===== src/rtl/noc_core_adapter.sv =====
// noc_core_adapter
// Bridges a processing core to a NoC router port.
//   Injection: per-VC FIFOs written by the core, drained by a round-robin
//   arbiter that keeps a VC locked until the tail flit of its packet is sent.
//   Ejection:  per-VC FIFOs filled by the router, read by the core one VC
//   at a time with a registered data output.
// Optional build macro: NOC_ADAPTER_STATS_EN adds saturating 16-bit counters
//   inj_count (flits sent to the router) and ej_count (flits given to the core).
module noc_core_adapter #(
    parameter int DATA_WIDTH      = 32,
    parameter int VC_BITS         = 1,
    parameter int FIFO_DEPTH_BITS = 2
) (
    input  logic                          clk,
    input  logic                          reset,
    input  logic                          c_WEn,
    input  logic [DATA_WIDTH-1:0]         core_data_in,
    input  logic [VC_BITS-1:0]            core_vc_in,
    input  logic                          core_tail_in,
    output logic [(32'd1<<VC_BITS)-1:0]   core_full_out,
    output logic [DATA_WIDTH-1:0]         r_flits_out,
    output logic [VC_BITS-1:0]            r_vc_out,
    output logic                          r_tail_out,
    output logic                          r_valid_out,
    input  logic [(32'd1<<VC_BITS)-1:0]   r_full_in,
    input  logic [DATA_WIDTH-1:0]         r_flits_in,
    input  logic [VC_BITS-1:0]            r_vc_in,
    input  logic                          r_valid_in,
    output logic [(32'd1<<VC_BITS)-1:0]   r_full_out,
    input  logic                          c_REn,
    input  logic [VC_BITS-1:0]            core_vc_sel,
    output logic [DATA_WIDTH-1:0]         core_data_out,
    output logic                          core_valid_out,
    output logic [(32'd1<<VC_BITS)-1:0]   core_empty_out
`ifdef NOC_ADAPTER_STATS_EN
    ,
    output logic [15:0]                   inj_count,
    output logic [15:0]                   ej_count
`endif
);

    localparam int NUM_VCS = 32'd1 << VC_BITS;
    localparam int DEPTH   = 32'd1 << FIFO_DEPTH_BITS;
    localparam int CNT_W   = FIFO_DEPTH_BITS + 1;
    localparam logic [CNT_W-1:0] FULL_CNT = CNT_W'(DEPTH);

    typedef enum logic {
        ST_IDLE   = 1'b0,
        ST_LOCKED = 1'b1
    } inj_state_t;

    // Injection storage: bit DATA_WIDTH carries the tail marker
    logic [DATA_WIDTH:0]          r_inj_mem [NUM_VCS][DEPTH];
    logic [FIFO_DEPTH_BITS-1:0]   r_inj_wr  [NUM_VCS];
    logic [FIFO_DEPTH_BITS-1:0]   r_inj_rd  [NUM_VCS];
    logic [CNT_W-1:0]             r_inj_cnt [NUM_VCS];

    logic [DATA_WIDTH-1:0]        r_ej_mem  [NUM_VCS][DEPTH];
    logic [FIFO_DEPTH_BITS-1:0]   r_ej_wr   [NUM_VCS];
    logic [FIFO_DEPTH_BITS-1:0]   r_ej_rd   [NUM_VCS];
    logic [CNT_W-1:0]             r_ej_cnt  [NUM_VCS];

    logic [NUM_VCS-1:0] w_inj_full;
    logic [NUM_VCS-1:0] w_inj_empty;
    logic [NUM_VCS-1:0] w_elig;
    logic [NUM_VCS-1:0] w_inj_push;
    logic [NUM_VCS-1:0] w_inj_pop;
    logic [NUM_VCS-1:0] w_ej_full;
    logic [NUM_VCS-1:0] w_ej_empty;
    logic [NUM_VCS-1:0] w_ej_push;
    logic [NUM_VCS-1:0] w_ej_pop;

    inj_state_t           r_state;
    inj_state_t           w_state_nxt;
    logic [VC_BITS-1:0]   r_lock_vc;
    logic [VC_BITS-1:0]   w_lock_nxt;
    logic [VC_BITS-1:0]   r_rr_ptr;     // first VC examined by the next IDLE search
    logic [VC_BITS-1:0]   w_scan_vc;
    logic [VC_BITS-1:0]   w_grant_vc;
    logic                 w_grant;
    logic [DATA_WIDTH:0]  w_inj_head;
    logic [DATA_WIDTH-1:0] w_ej_head;

    assign core_full_out  = w_inj_full;
    assign r_full_out     = w_ej_full;
    assign core_empty_out = w_ej_empty;
    assign w_inj_head     = r_inj_mem[w_grant_vc][r_inj_rd[w_grant_vc]];
    assign w_ej_head      = r_ej_mem[core_vc_sel][r_ej_rd[core_vc_sel]];

    // Per-VC full/empty flags from the occupancy counters, plus eligibility
    always_comb begin
        w_inj_full  = '0;
        w_inj_empty = '0;
        w_elig      = '0;
        w_ej_full   = '0;
        w_ej_empty  = '0;
        for (int v = 0; v < NUM_VCS; v++) begin
            w_inj_full[v]  = (r_inj_cnt[v] == FULL_CNT);
            w_inj_empty[v] = (r_inj_cnt[v] == '0);
            w_elig[v]      = !w_inj_empty[v] && !r_full_in[v];
            w_ej_full[v]   = (r_ej_cnt[v] == FULL_CNT);
            w_ej_empty[v]  = (r_ej_cnt[v] == '0);
        end
    end

    // Injection arbiter: round-robin in IDLE, single-VC service while LOCKED
    always_comb begin
        w_state_nxt = r_state;
        w_lock_nxt  = r_lock_vc;
        w_grant     = 1'b0;
        w_grant_vc  = r_lock_vc;
        w_scan_vc   = r_rr_ptr;
        case (r_state)
            ST_IDLE: begin
                for (int i = 0; i < NUM_VCS; i++) begin
                    w_scan_vc = r_rr_ptr + VC_BITS'(i);
                    if (!w_grant && w_elig[w_scan_vc]) begin
                        w_grant    = 1'b1;
                        w_grant_vc = w_scan_vc;
                    end else begin
                        w_grant    = w_grant;
                    end
                end
            end
            ST_LOCKED: begin
                if (w_elig[r_lock_vc]) begin
                    w_grant    = 1'b1;
                    w_grant_vc = r_lock_vc;
                end else begin
                    w_grant    = 1'b0;
                end
            end
            default: begin
                w_state_nxt = ST_IDLE;
            end
        endcase
        if (w_grant) begin
            w_lock_nxt  = w_grant_vc;
            w_state_nxt = r_inj_mem[w_grant_vc][r_inj_rd[w_grant_vc]][DATA_WIDTH] ?
                          ST_IDLE : ST_LOCKED;
        end else begin
            w_lock_nxt  = r_lock_vc;
        end
    end

    // Push/pop decode; a pop on a full FIFO frees the slot for a same-cycle push
    always_comb begin
        w_inj_pop  = '0;
        w_inj_push = '0;
        w_ej_pop   = '0;
        w_ej_push  = '0;
        for (int v = 0; v < NUM_VCS; v++) begin
            w_inj_pop[v]  = w_grant && (w_grant_vc == VC_BITS'(v));
            w_ej_pop[v]   = c_REn && (core_vc_sel == VC_BITS'(v)) && !w_ej_empty[v];
            w_inj_push[v] = c_WEn && (core_vc_in == VC_BITS'(v)) &&
                            (!w_inj_full[v] || w_inj_pop[v]);
            w_ej_push[v]  = r_valid_in && (r_vc_in == VC_BITS'(v)) &&
                            (!w_ej_full[v] || w_ej_pop[v]);
        end
    end

    // FIFO payload storage (contents need no reset; occupancy guards reads)
    always_ff @(posedge clk) begin
        for (int v = 0; v < NUM_VCS; v++) begin
            if (w_inj_push[v]) begin
                r_inj_mem[v][r_inj_wr[v]] <= {core_tail_in, core_data_in};
            end
            if (w_ej_push[v]) begin
                r_ej_mem[v][r_ej_wr[v]] <= r_flits_in;
            end
        end
    end

    // Injection FIFO pointers and occupancy
    always_ff @(posedge clk or posedge reset) begin
        if (reset) begin
            for (int v = 0; v < NUM_VCS; v++) begin
                r_inj_wr[v]  <= '0;
                r_inj_rd[v]  <= '0;
                r_inj_cnt[v] <= '0;
            end
        end else begin
            for (int v = 0; v < NUM_VCS; v++) begin
                if (w_inj_push[v]) r_inj_wr[v] <= r_inj_wr[v] + 1'b1;
                if (w_inj_pop[v])  r_inj_rd[v] <= r_inj_rd[v] + 1'b1;
                r_inj_cnt[v] <= r_inj_cnt[v] + CNT_W'(w_inj_push[v]) - CNT_W'(w_inj_pop[v]);
            end
        end
    end

    // Ejection FIFO pointers and occupancy
    always_ff @(posedge clk or posedge reset) begin
        if (reset) begin
            for (int v = 0; v < NUM_VCS; v++) begin
                r_ej_wr[v]  <= '0;
                r_ej_rd[v]  <= '0;
                r_ej_cnt[v] <= '0;
            end
        end else begin
            for (int v = 0; v < NUM_VCS; v++) begin
                if (w_ej_push[v]) r_ej_wr[v] <= r_ej_wr[v] + 1'b1;
                if (w_ej_pop[v])  r_ej_rd[v] <= r_ej_rd[v] + 1'b1;
                r_ej_cnt[v] <= r_ej_cnt[v] + CNT_W'(w_ej_push[v]) - CNT_W'(w_ej_pop[v]);
            end
        end
    end

    // Arbiter state, locked VC and round-robin start pointer
    always_ff @(posedge clk or posedge reset) begin
        if (reset) begin
            r_state   <= ST_IDLE;
            r_lock_vc <= '0;
            r_rr_ptr  <= '0;
        end else begin
            r_state   <= w_state_nxt;
            r_lock_vc <= w_lock_nxt;
            if (w_grant) r_rr_ptr <= w_grant_vc + 1'b1;
        end
    end

    // Registered router-side output flit
    always_ff @(posedge clk or posedge reset) begin
        if (reset) begin
            r_valid_out <= 1'b0;
            r_flits_out <= '0;
            r_vc_out    <= '0;
            r_tail_out  <= 1'b0;
        end else begin
            r_valid_out <= w_grant;
            if (w_grant) begin
                r_flits_out <= w_inj_head[DATA_WIDTH-1:0];
                r_tail_out  <= w_inj_head[DATA_WIDTH];
                r_vc_out    <= w_grant_vc;
            end
        end
    end

    // Registered core-side ejected flit
    always_ff @(posedge clk or posedge reset) begin
        if (reset) begin
            core_valid_out <= 1'b0;
            core_data_out  <= '0;
        end else begin
            core_valid_out <= |w_ej_pop;
            if (|w_ej_pop) core_data_out <= w_ej_head;
        end
    end

`ifdef NOC_ADAPTER_STATS_EN
    // Saturating traffic counters
    always_ff @(posedge clk or posedge reset) begin
        if (reset) begin
            inj_count <= 16'h0000;
            ej_count  <= 16'h0000;
        end else begin
            if (w_grant && (inj_count != 16'hFFFF)) inj_count <= inj_count + 16'd1;
            if ((|w_ej_pop) && (ej_count != 16'hFFFF)) ej_count <= ej_count + 16'd1;
        end
    end
`endif

endmodule


===== config.mk =====
export PLATFORM = ihp-sg13g2
export DESIGN_NAME = noc_core_adapter
export DESIGN_NICKNAME = d
export VERILOG_FILES = /design/src/rtl/noc_core_adapter.sv
export SDC_FILE = /design/constraint.sdc
export NUM_CORES = 1
export LEC_CHECK = 0
export ABC_AREA = 0
export BUFFER_PORTS_ARGS = -buffer_cell sg13g2_buf_4
export CORE_MARGIN = 24
export CORE_UTILIZATION = 40
export DETAILED_ROUTE_END_ITERATION = 12
export GPL_TIMING_DRIVEN = 0
export PLACE_DENSITY = 0.54
export SLEW_MARGIN = 0
export SYNTH_ARGS = -nofsm -noshare
export SYNTH_HDL_FRONTEND = slang
export SYNTH_SLANG_ARGS = --single-unit

===== constraint.sdc =====
create_clock -name clk -period 5.6 [get_ports clk]
set_clock_uncertainty 0.05 [all_clocks]
set_input_delay 0.84 -clock clk [delete_from_list [all_inputs] [get_ports clk]]
set_output_delay 0.84 -clock clk [all_outputs]
set_load 0.1 [all_outputs]

==> impl_summary.md, run 1 <==
Critical path
On the critical path the largest part of the delay comes from buffers and inverters. The delay of the slowest cell on the worst path is roughly 430 ps. The number of buffers and inverters on the critical path is 8. On the critical path, the stage with the largest delay is an instance of sg13g2_a221oi_1. The most frequent cell on the critical path is sg13g2_buf_1. The launching element type of the critical path is a primary input.

The largest driver fanout on the critical path is 8. The worst setup path is of the primary input to flip-flop kind. STA puts the critical path data required time at 5750 ps.

Traced cell by cell, the critical path runs through buf_4, or2_1, a221oi_1, or2_1, buf_8, buf_1, inv_4, buf_4, buf_1, buf_2, buf_1, a221oi_1, a21oi_1. The worst setup path is captured at a flip-flop. At the worst endpoint, the arrival time is 3120 ps.

Synth
The synthesized netlist occupies a cell area of 51000 um^2. The XOR/XNOR share of the synthesized area is 0.683%. The most common cell in the netlist is sg13g2_dfrbpq_1. For this run, the register share of the synthesized area comes to 59.3%.

Synthesis inferred 618 register bits. The proportion of netlist area held by the largest area contributor is 59.3%. Synthesis produced a netlist whose cell count is 2020. The main combinational cell family by area after synthesis is multiplexers. The area fraction in compound gates after synthesis is approximately 5.5%. Counting instances in the post-synthesis netlist gives the leading cell types as sg13g2_dfrbpq_1, sg13g2_mux2_1, sg13g2_buf_1, sg13g2_a22oi_1, sg13g2_a21oi_1. The count of unique library cells instantiated by Yosys is 36.

In the post-synthesis netlist, the biggest area contributors are sg13g2_dfrbpq_1, sg13g2_mux2_1, sg13g2_mux4_1. The share of cell area taken by muxes after synthesis is 25.4%. Averaged over all synthesized cells, the footprint is 25.3 um^2.

The biggest area contributor in the post-synthesis netlist is sg13g2_dfrbpq_1. The number of synthesis warnings is 1. Among all flip-flop cells after synthesis, the most frequent one is sg13g2_dfrbpq_1. Summing the areas of all and, or, nand and nor instances in the mapped netlist gives under 10% of the synthesized area.

Flow run
Max-cap violations in this run came to 0.

Clock network
The cell sitting at the root of the clock tree is a sg13g2_buf_16. The maximum level of the CTS H-tree is 4. Gates resized during post-CTS repair numbered 0.

The clock passes through at most 3 buffers. After clock tree synthesis, the clock-pin slew on the worst setup and hold paths is 20 ps. The number of clock buffers added by TritonCTS is 95.

The clock network latency to the later pin of the worst-skew pair is 340 ps. TritonCTS built the clock tree. For this design, the sink count on the clock tree is 618. The post-CTS setup buffer count is 0. The count of hold-fix buffers inserted at cts is 0.

STA
After layout, the minimum clock period comes to 2970 ps. After routing, the total negative slack on setup checks comes to 0 ps. The final cycle utilization of the critical path is 53.0%. The hold violation total from the final report was 0. The max-slew violation count came to 0. At the pin with the least slew margin, the transition time is 549 ps.

The worst slew margin relative to its limit is 78.1%. The number of max-fanout violations in the final report is 1. The highest attainable clock frequency is 337 MHz.

Setup repair after global routing left no endpoint under its margin. The final number of setup-violating endpoints is 0.

Global routing
The initial antenna violation count came to 1. The maximum number of pins on one net before global-route repair is 17. The first global-routing pass estimated approximately 170 mm of wire. The total grt overflow is 0. The overall routing resource usage is 9.27%.

The number of global-route vias before repair came to 19.2k.

Route
The DRC marker count from the first detailed-route iteration is 868. The average wire length per cell after detail routing is a little over 40 um. The first detailed-routing pass ran for 5 iterations.

The mean number of vias per cell is about 6.2. For this run, design rule violations remaining after detail routing come to 0. The routed layout has 17.8k vias. The residual antenna-violating net count after detailed routing is 0. The final wirelength is 118 mm.

Die
The floorplan step set the die height to slightly above 400 um. During I/O placement, the number of pins put on the boundary was around 150. The overall die width is 405 um. The row count is 93. The number of tap cells added at floorplan is 0.

The starting density of the core is 40.6%. The floorplan die area is 164000 um^2. The core area is between 100000 and 150000 um^2.

Run status
The checks that failed: max-fanout violations. The flow ran to the end, but the final reports show violations.

Finish
In the final layout, flip-flops and latches occupy ~30000 um^2. The area of the multi-input gates is 18000 um^2. The ratio of cells with drive above 1 in the final layout is 10.4%. Fill cells in the final layout number 6818. The net count reported at finish is 2936.

Compared with the post-synthesis result, the final layout area differs by 20.5%.

Placement
During placement, the flow inserted port buffers numbering 83. The routability congestion estimate is 0.490. Detailed placement ended at an HPWL of 90.8 mm.

Min path
The worst hold path class is flip-flop to flip-flop.

Power
Dividing total power by cell area gives a power density of 320 nW/um^2. The largest voltage drop on the vdd net is 4.29 mV. In this run the static leakage power is ~4500 nW. Summing internal, switching and leakage power gives roughly 20 mW.
[worst reg2reg max path, stage by stage, from the launching register on]
cell	delay, ps
sg13g2_dfrbpq_1	200
sg13g2_buf_16	90
sg13g2_or3_2	180
sg13g2_buf_8	90
sg13g2_a221oi_1	120
sg13g2_or2_1	120
sg13g2_buf_8	90
sg13g2_buf_1	300
sg13g2_inv_4	150
sg13g2_buf_4	120
sg13g2_buf_1	240
sg13g2_buf_2	200
sg13g2_buf_1	240
sg13g2_a221oi_1	430
sg13g2_a21oi_1	140
[final timing paths]
check / startpoint / end / slack (ps) / cells past startpoint
max in group asynchronous: reset / r_flits_out[20] / 3280 / 7
min: r_ej_rd[3] / r_ej_rd[3] / 230 / 1
max: r_full_in[0] / r_flits_out[0] / 2630 / 13
min reg2reg: r_ej_rd[3] / r_ej_rd[3] / 230 / 1
min in group asynchronous: reset / r_flits_out[29] / 1060 / 3
max reg2reg: r_inj_cnt[0] / r_flits_out[0] / 2710 / 14
[flip-flops by register name, summed over array words and instances (netlist names)]
name,cells
r_ej_rd,4
r_ej_cnt,6
r_inj_wr,4
r_state,1
r_flits_out,32
r_valid_out,1
r_ej_mem,256
r_ej_wr,4
r_inj_mem,264
r_inj_rd,4
r_vc_out,1
core_data_out,32
r_inj_cnt,6
r_tail_out,1
r_rr_ptr,1
core_valid_out,1
[layout by cell type, fill, tap and decap left out, drive strengths merged]
cell type	n
buf	561
and3	1
and4	2
nor2	55
and2	35
inv	14
a21o	1
or3	3
nor3	22
nand3b	2
mux4	80
xor2	8
o21ai	38
nand3	10
antennanp	1
xnor2	16
nand2	58
nand2b	8
tiehi	520
dfrbpq	618
nor2b	22
a221oi	9
or4	1
mux2	546
a21oi	95
or2	5
a22oi	132
[logic make-up after synthesis]
group,count (synthesis)
AOI/OAI and AO/OA,275
DFF,618
buffers and inverters,252
and+or+nand+nor,224
muxes,626
other,1
xor gates and xnor gates,24
[stage by stage]
stage	hold WS [ps]	setup WS, ps	utilization [%]	instance area, um^2	std cells
finish	229	2630	49.0	61500	2863
global placement	220	1390	44.6	56000	2622
global route	242	2550	49.0	61500	2862
floorplan	208	2810	-	54800	2539
detailed placement	221	2310	45.4	57000	2764
CTS	230	2720	49.0	61500	2862
[metal layers]
metal   routed length (um)  vias up  track usage, %
Metal1                   -     9043               -
Metal4                1790        8          0.0966
Metal2               67900     8480            24.2
Metal5                  47        -               0
Metal3               48700      262            13.8
[where the power goes]
part | internal (mW) | switching [mW] | total (mW)
sequential | 9.01 | 0.734 | 9.74
clock | 2.54 | 1.34 | 3.88
combinational | 2.81 | 3.22 | 6.03
[layout make-up]
type | instances | share of cell area, %
Antenna cell | 1 | 0.00885
Multi-Input combinational cell | 1149 | 29.3
Buffer | 238 | 4.33
Tie cell | 520 | 6.14
Sequential cell | 618 | 49.2
Inverter | 14 | 0.133
Timing Repair Buffer | 225 | 3.64
Clock buffer | 98 | 7.23
Note: power is estimated with default switching activity, not from simulation.
==> run 2: changes to the inputs <==
Settings changed: PLACE_DENSITY 0.54 to 0.56.
Clock period 5.6 ns to 2.5 ns, I/O delays scaled along.
==> impl_summary.md, run 2 (same netlist as run 1, synthesis figures left out) <==
Die
The number of tap cells added at floorplan is 0 (unchanged). The floorplan die height is 405 um (unchanged). The floorplan die area is 164000 um^2 (unchanged). The core area was 126000 um^2 (unchanged). The starting density of the core is 40.6% (unchanged). The boundary pin count came to 149 (unchanged). The overall die width is 405 um (unchanged). The row count was 93 (unchanged).

Run status
The flow ran to the end, but the final reports show violations. The checks that failed: max-fanout violations.

Clock network
The deepest clock path buffer count is 3 (unchanged). The clock root buffer is sg13g2_buf_16. The clock-pin slew reported for the worst setup and hold paths after clock tree synthesis is 20 ps (about the same).

The count of clock tree sinks was 618 (unchanged). The maximum level of the CTS H-tree is 4 (unchanged). The number of CTS-inserted buffers was 95 (unchanged). The count of hold-fix buffers inserted at cts came to 0 (unchanged).

The clock network latency to the later pin of the worst-skew pair is 340 ps (about the same). The CTS tree is built.

Route
The mean number of vias per cell was 6.07 (-2.4%). The remaining routing DRC violations is 0 (unchanged). The final wirelength is 112 mm (-5.1%).

The detailed-routing iteration count for the pre-antenna-repair pass came to 5 (unchanged). The count of vias placed by the detailed router is 17.4k (-2.4%). The DRC marker count from the first detailed-route iteration is 825 (-5.0%). The average wire length per cell after detail routing is 39.2 um (-5.1%). The residual antenna-violating net count after detailed routing is 0 (unchanged).

Min path
The instance count along the most critical hold path is 1 (unchanged). The startpoint identified for the worst hold timing path is r_ej_rd[3]. The worst hold path class is flip-flop to flip-flop. The endpoint of the worst hold-timing path is r_ej_rd[3].

STA
The worst hold margin is 231 ps (+1.93 ps). The hold violation total from the final report is 0 (unchanged). The number of max-fanout violations in the final report is 1 (unchanged). The max-slew violation count was 0 (unchanged). The final number of setup-violating endpoints is 0 (unchanged). The minimum setup slack in the final design is 153 ps (-2480 ps).

The final cycle utilization of the critical path is 93.9%. The highest attainable clock frequency is 426 MHz. The worst slew margin relative to its limit is 80.2% (+2.1 points). The slew of the pin with the lowest slew margin is 496 ps (-52.9 ps).

Subtracting the final worst setup slack from the clock period gives 2350 ps. Setup repair after global routing left no endpoint under its margin.

Global routing
The maximum number of pins on one net before global-route repair was 17 (unchanged). The number of global-route vias before repair is 19.2k (+0.14%). The overall routing resource usage is 8.83% (-0.44 points). The initial antenna violation count was 0 (-1). The wire length of the first global-routing pass was 162 mm (-3.0%). The total grt overflow came to 0 (unchanged).

Finish
The net count reported at finish is 2936 (unchanged). Leaving out fill and tap cells, the most frequent cells in the layout are sg13g2_dfrbpq_1, sg13g2_mux2_1, sg13g2_tiehi. The flip-flop count of the largest register, all copies and words added is 264 (unchanged).

The antenna diode instance count is 0 (-1). The relative area change from synthesis to final layout is 20.5% (about the same). The ratio of cells with drive above 1 in the final layout came to 10.7% (+0.24 points). The commonest non-fill, non-tap cell in the layout is sg13g2_dfrbpq_1.

Flow run
The number of maximum-capacitance constraint violations was 0 (unchanged).

Critical path
The required time of the critical path is 2660 ps (-3090 ps). The worst endpoint data arrival time is 2500 ps (-620 ps). The worst setup path is launched from a flip-flop. The largest driver fanout on the critical path is 8 (unchanged). In this run the critical register-to-register path is launched from r_inj_rd[2].

The slack of the worst reg-to-reg path is 150 ps (-2560 ps). The capture point of the worst reg-to-reg path is r_flits_out[27]. The kind of end point of the critical path is a flip-flop.

The critical path in this run is classified as flip-flop to flip-flop. The depth of the worst register-to-register path is 9 (-5).

Placement
The estimated wirelength of the detail-placed design is 86.0 mm (-5.3%). The setup slack at placement is -320 ps (-2630 ps). The routability congestion estimate is 0.491 (+0.29%). The count of input and output buffers is 83 (unchanged).

Power
The areal power density over the cells is 712 nW/um^2 (+120%). The largest voltage drop on the vdd net is 10.9 mV (+150%). The leakage component of the power is 4460 nW (about the same).
## run 2: changes by cell type in the layout (fill, tap and decap cells not counted), sizes merged
cell and delta:
antennanp -1
## run 2: critical path, stage by stage (launching register included)
cell and delay [ps]:
sg13g2_dfrbpq_1 170, sg13g2_buf_2 90, sg13g2_buf_1 260, sg13g2_buf_2 230
sg13g2_buf_2 270, sg13g2_buf_2 220, sg13g2_buf_2 280, sg13g2_mux4_1 300
sg13g2_a21oi_1 240, sg13g2_o21ai_1 90
## run 2: metal layers
metal | part of all wire, % | wire length (um) | vias up | GRT usage [%]
Metal2 | 52 | 58100 | 8103 | 20.7
Metal4 | 1.8 | 2000 | 2 | 0.147
Metal5 | 0.00089 | 1 | - | 0
Metal3 | 46 | 52200 | 223 | 15.0
Metal1 | - | - | 9039 | -
## run 2: layout make-up
type                            count  area (um^2)
Sequential cell                   618        30300
Buffer                            238         2670
Multi-Input combinational cell   1149        18000
Clock buffer                       98         4450
Tie cell                          520         3770
Timing Repair Buffer              225         2250
Fill cell                        6776        64000
Inverter                           14         81.6
## run 2: through the flow
stage / setup TNS [ps] / util, % / instances / cell area [um^2] / power (mW)
floorplan: 0 / - / 2539 / 54800 / 31.0
global placement: -105630 / 44.6 / 2622 / 56000 / 34.4
detailed placement: -3580 / 45.4 / 2764 / 57000 / 35.3
CTS: 0 / 49.0 / 2862 / 61500 / 44.0
global route: 0 / 49.0 / 2862 / 61500 / 45.6
finish: 0 / 49.0 / 2862 / 61500 / 43.8
## run 2: how the worst max path moves through the flow
stage,startpoint,end,slack (ps),cells after the start
finish,r_inj_rd[2],r_flits_out[27],150,9
CTS,r_inj_cnt[0],r_flits_out[29],2,14
global placement,reset,core_data_out[1],-1180,2
global route,r_inj_rd[2],r_flits_out[31],10,9
floorplan,reset,core_data_out[0],180,1
detailed placement,r_inj_rd[2],r_flits_out[27],-320,9
## run 2: repair_timing
item                       4_1_cts  5_1_grt
setup endpoints to repair       23       12
gates resized for setup          5        3
pin swaps                        1        1
setup buffers                    0        0
## run 2: power breakdown
part / switching [mW] / internal, mW / total, mW
Sequential: 1.67 / 20.2 / 21.8
Clock: 2.97 / 5.69 / 8.67
Combinational: 6.99 / 6.29 / 13.3
Total: 11.6 / 32.2 / 43.8
==> run 3: changes to the inputs <==
Settings changed: CORE_MARGIN 24 to not set.
==> impl_summary.md, run 3 (same netlist as run 1, synthesis figures left out) <==
Die
The floorplan die area is 154000 um^2 (-6.3%). The overall die width is 392 um (-3.2%). The floorplan die height is 392 um (-3.2%). The starting density of the core is 40.3% (-0.38 points). The number of tap cells added at floorplan was 0 (unchanged). The core area came to 127000 um^2 (+0.94%).

The boundary pin count is 149 (unchanged). The row count is 94 (+1.1%).

Finish
The count of fill cells added during filler insertion is 6866 (+1.3%). The antenna diode instance count came to 0 (unchanged). The library cell used most frequently in the layout, excluding fill and tap cells, is sg13g2_dfrbpq_1. The flip-flop count of the largest register, all copies and words added is 264 (unchanged). The net count reported at finish is 2936 (unchanged). In the layout the commonest cells are sg13g2_dfrbpq_1, sg13g2_mux2_1, sg13g2_tiehi. The post-route cell area is 61500 um^2 (about the same). The ratio of cells with drive above 1 in the final layout is 10.7% (unchanged). The relative area change from synthesis to final layout is 20.5% (about the same).

The final standard cell utilization of the core was 48.5% (-0.45 points).

Min path
The worst hold path class is flip-flop to flip-flop.

Placement
The count of input and output buffers is 83 (unchanged). The routability congestion estimate is 0.478 (-2.7%). The estimated wirelength of the detail-placed design is 86.3 mm (+0.39%). The placed instance area was 57000 um^2 (unchanged).

Critical path
Counting stages on the worst path, the most repeated cell is sg13g2_buf_1. STA classifies the critical path startpoint as a flip-flop. The worst endpoint data arrival time is 2500 ps (about the same).

The kind of end point of the critical path is a flip-flop. The slowest stage of the critical path is the sg13g2_buf_1 cell. The required time of the critical path is 2660 ps (about the same). The largest driver fanout on the critical path was 8 (unchanged).

The delay of the slowest cell on the worst path is 400 ps (+100 ps). The number of buffers and inverters on the critical path is 6 (unchanged). Walking the worst path, the cells encountered are buf_2, buf_1, buf_2, buf_1, buf_1, buf_1, a21oi_1, nor3_1, a221oi_1, a21oi_1. The kind of cell with the highest combined delay along the critical path is buffers and inverters. The critical path class is flip-flop to flip-flop.

STA
The number of max-fanout violations in the final report is 1 (unchanged). The final number of setup-violating endpoints is 0 (unchanged). Setup repair after global routing left no endpoint under its margin.

The slew of the pin with the lowest slew margin is 494 ps (-2.57 ps). The worst hold margin is 235 ps (+3.99 ps). The worst slew margin relative to its limit is 80.3% (+0.10 points). The max-slew violation count is 0 (unchanged). The final cycle utilization of the critical path came to 93.7% (-0.20 points). The hold violation total from the final report came to 0 (unchanged). The highest attainable clock frequency came to 427 MHz (+0.21%). The total negative slack is 0 ps (unchanged). The time the worst path needs with I/O delays and setup is 2340 ps (-4.99 ps).

Clock network
The clock network latency to the later pin of the worst-skew pair is 340 ps (about the same). The deepest clock path buffer count was 3 (unchanged). The clock-pin slew reported for the worst setup and hold paths after clock tree synthesis came to 20 ps (about the same). The maximum level of the CTS H-tree is 4 (unchanged).

The count of clock tree sinks is 618 (unchanged). The tree is rooted in a sg13g2_buf_16. The number of CTS-inserted buffers is 95 (unchanged). The CTS tree is built. The count of hold-fix buffers inserted at cts is 0 (unchanged).

Route
The count of vias placed by the detailed router is 17.7k (+1.8%). The final wirelength is 113 mm (+0.76%). The mean number of vias per cell came to 6.18 (+1.8%).

The detailed-routing iteration count for the pre-antenna-repair pass is 6 (+1). The DRC marker count from the first detailed-route iteration came to 909 (+10%). The residual antenna-violating net count after detailed routing came to 0 (unchanged). The remaining routing DRC violations is 0 (unchanged). The average wire length per cell after detail routing is 39.5 um (+0.76%).

Run status
The checks that failed: max-fanout violations. The run finished, with violations left.

Global routing
The number of global-route vias before repair came to 19.4k (+0.96%). The total grt overflow is 0 (unchanged). The overall routing resource usage is 9.58% (+0.75 points). The initial antenna violation count was 2 (+2). The wire length of the first global-routing pass is 164 mm (+1.3%). The maximum number of pins on one net before global-route repair came to 17 (unchanged).

Power
The post-layout total power is 43.9 mW (+0.22%). The areal power density over the cells was 714 nW/um^2 (+0.21%). The leakage component of the power was 4540 nW (+1.8%). The largest voltage drop on the vdd net is 24.9 mV (+130%).

Flow run
The number of maximum-capacitance constraint violations is 0 (unchanged).
## run 3: changes by cell type in the layout (fill, tap and decap cells not counted)
cell / delta
sg13g2_buf_2: -1
sg13g2_buf_4: +1
## run 3: metal layers
metal / routed length (um) / track usage [%] / vias up
Metal5: 36 / 0 / -
Metal4: 1860 / 0.0983 / 4
Metal3: 52700 / 16.1 / 260
Metal2: 58600 / 22.6 / 8389
Metal1: - / - / 9028
## run 3: timing repair
| item | CTS | global route |
|---|---|---|
| gates resized for setup | 6 | 3 |
| hold endpoints to repair | 0 | 0 |
| setup buffers | 0 | 0 |
| setup endpoints to repair | 23 | 10 |
| pin swaps | 2 | 1 |
## run 3: final timing paths
path                             start                end  slack [ps]  cells past startpoint
setup / recovery           r_inj_rd[2]    r_flits_out[16]         160                     10
setup reg to reg           r_inj_rd[2]    r_flits_out[16]         160                     10
max in group asynchronous        reset  core_data_out[10]         780                      6
hold reg to reg             r_ej_rd[3]         r_ej_rd[3]         240                      1
min in group asynchronous        reset        r_inj_rd[2]         570                      3
hold / removal              r_ej_rd[3]         r_ej_rd[3]         240                      1
## run 3: stage by stage
stage / instances / setup slack, ps
final: 2862 / 158
after global routing: 2862 / 61.3
after CTS: 2862 / 52.6
after detailed placement: 2764 / -275
after global placement: 2622 / -1170
after floorplan: 2539 / 179
## run 3: final cells by class
cell class / instances / area, um^2 / area share, %
multi-input combinational: 1149 / 18000 / 29.3
sequential: 618 / 30300 / 49.2
buffer: 238 / 2670 / 4.33
timing repair buffer: 225 / 2260 / 3.67
tie: 520 / 3770 / 6.14
clock buffer: 98 / 4450 / 7.23
inverter: 14 / 81.6 / 0.133
## run 3: worst register-to-register path, stage delays in order, from the launching register on
cell and delay, ps:
sg13g2_dfrbpq_1 170, sg13g2_buf_2 100, sg13g2_buf_1 290, sg13g2_buf_2 240, sg13g2_buf_1 400, sg13g2_buf_1 240
sg13g2_buf_1 280, sg13g2_a21oi_1 140, sg13g2_nor3_1 120, sg13g2_a221oi_1 90, sg13g2_a21oi_1 100
## run 3: report_power, final
part | switching [mW] | internal, mW
sequential | 1.68 | 20.2
clock | 2.99 | 5.69
combinational | 7.06 | 6.29
total | 11.7 | 32.2
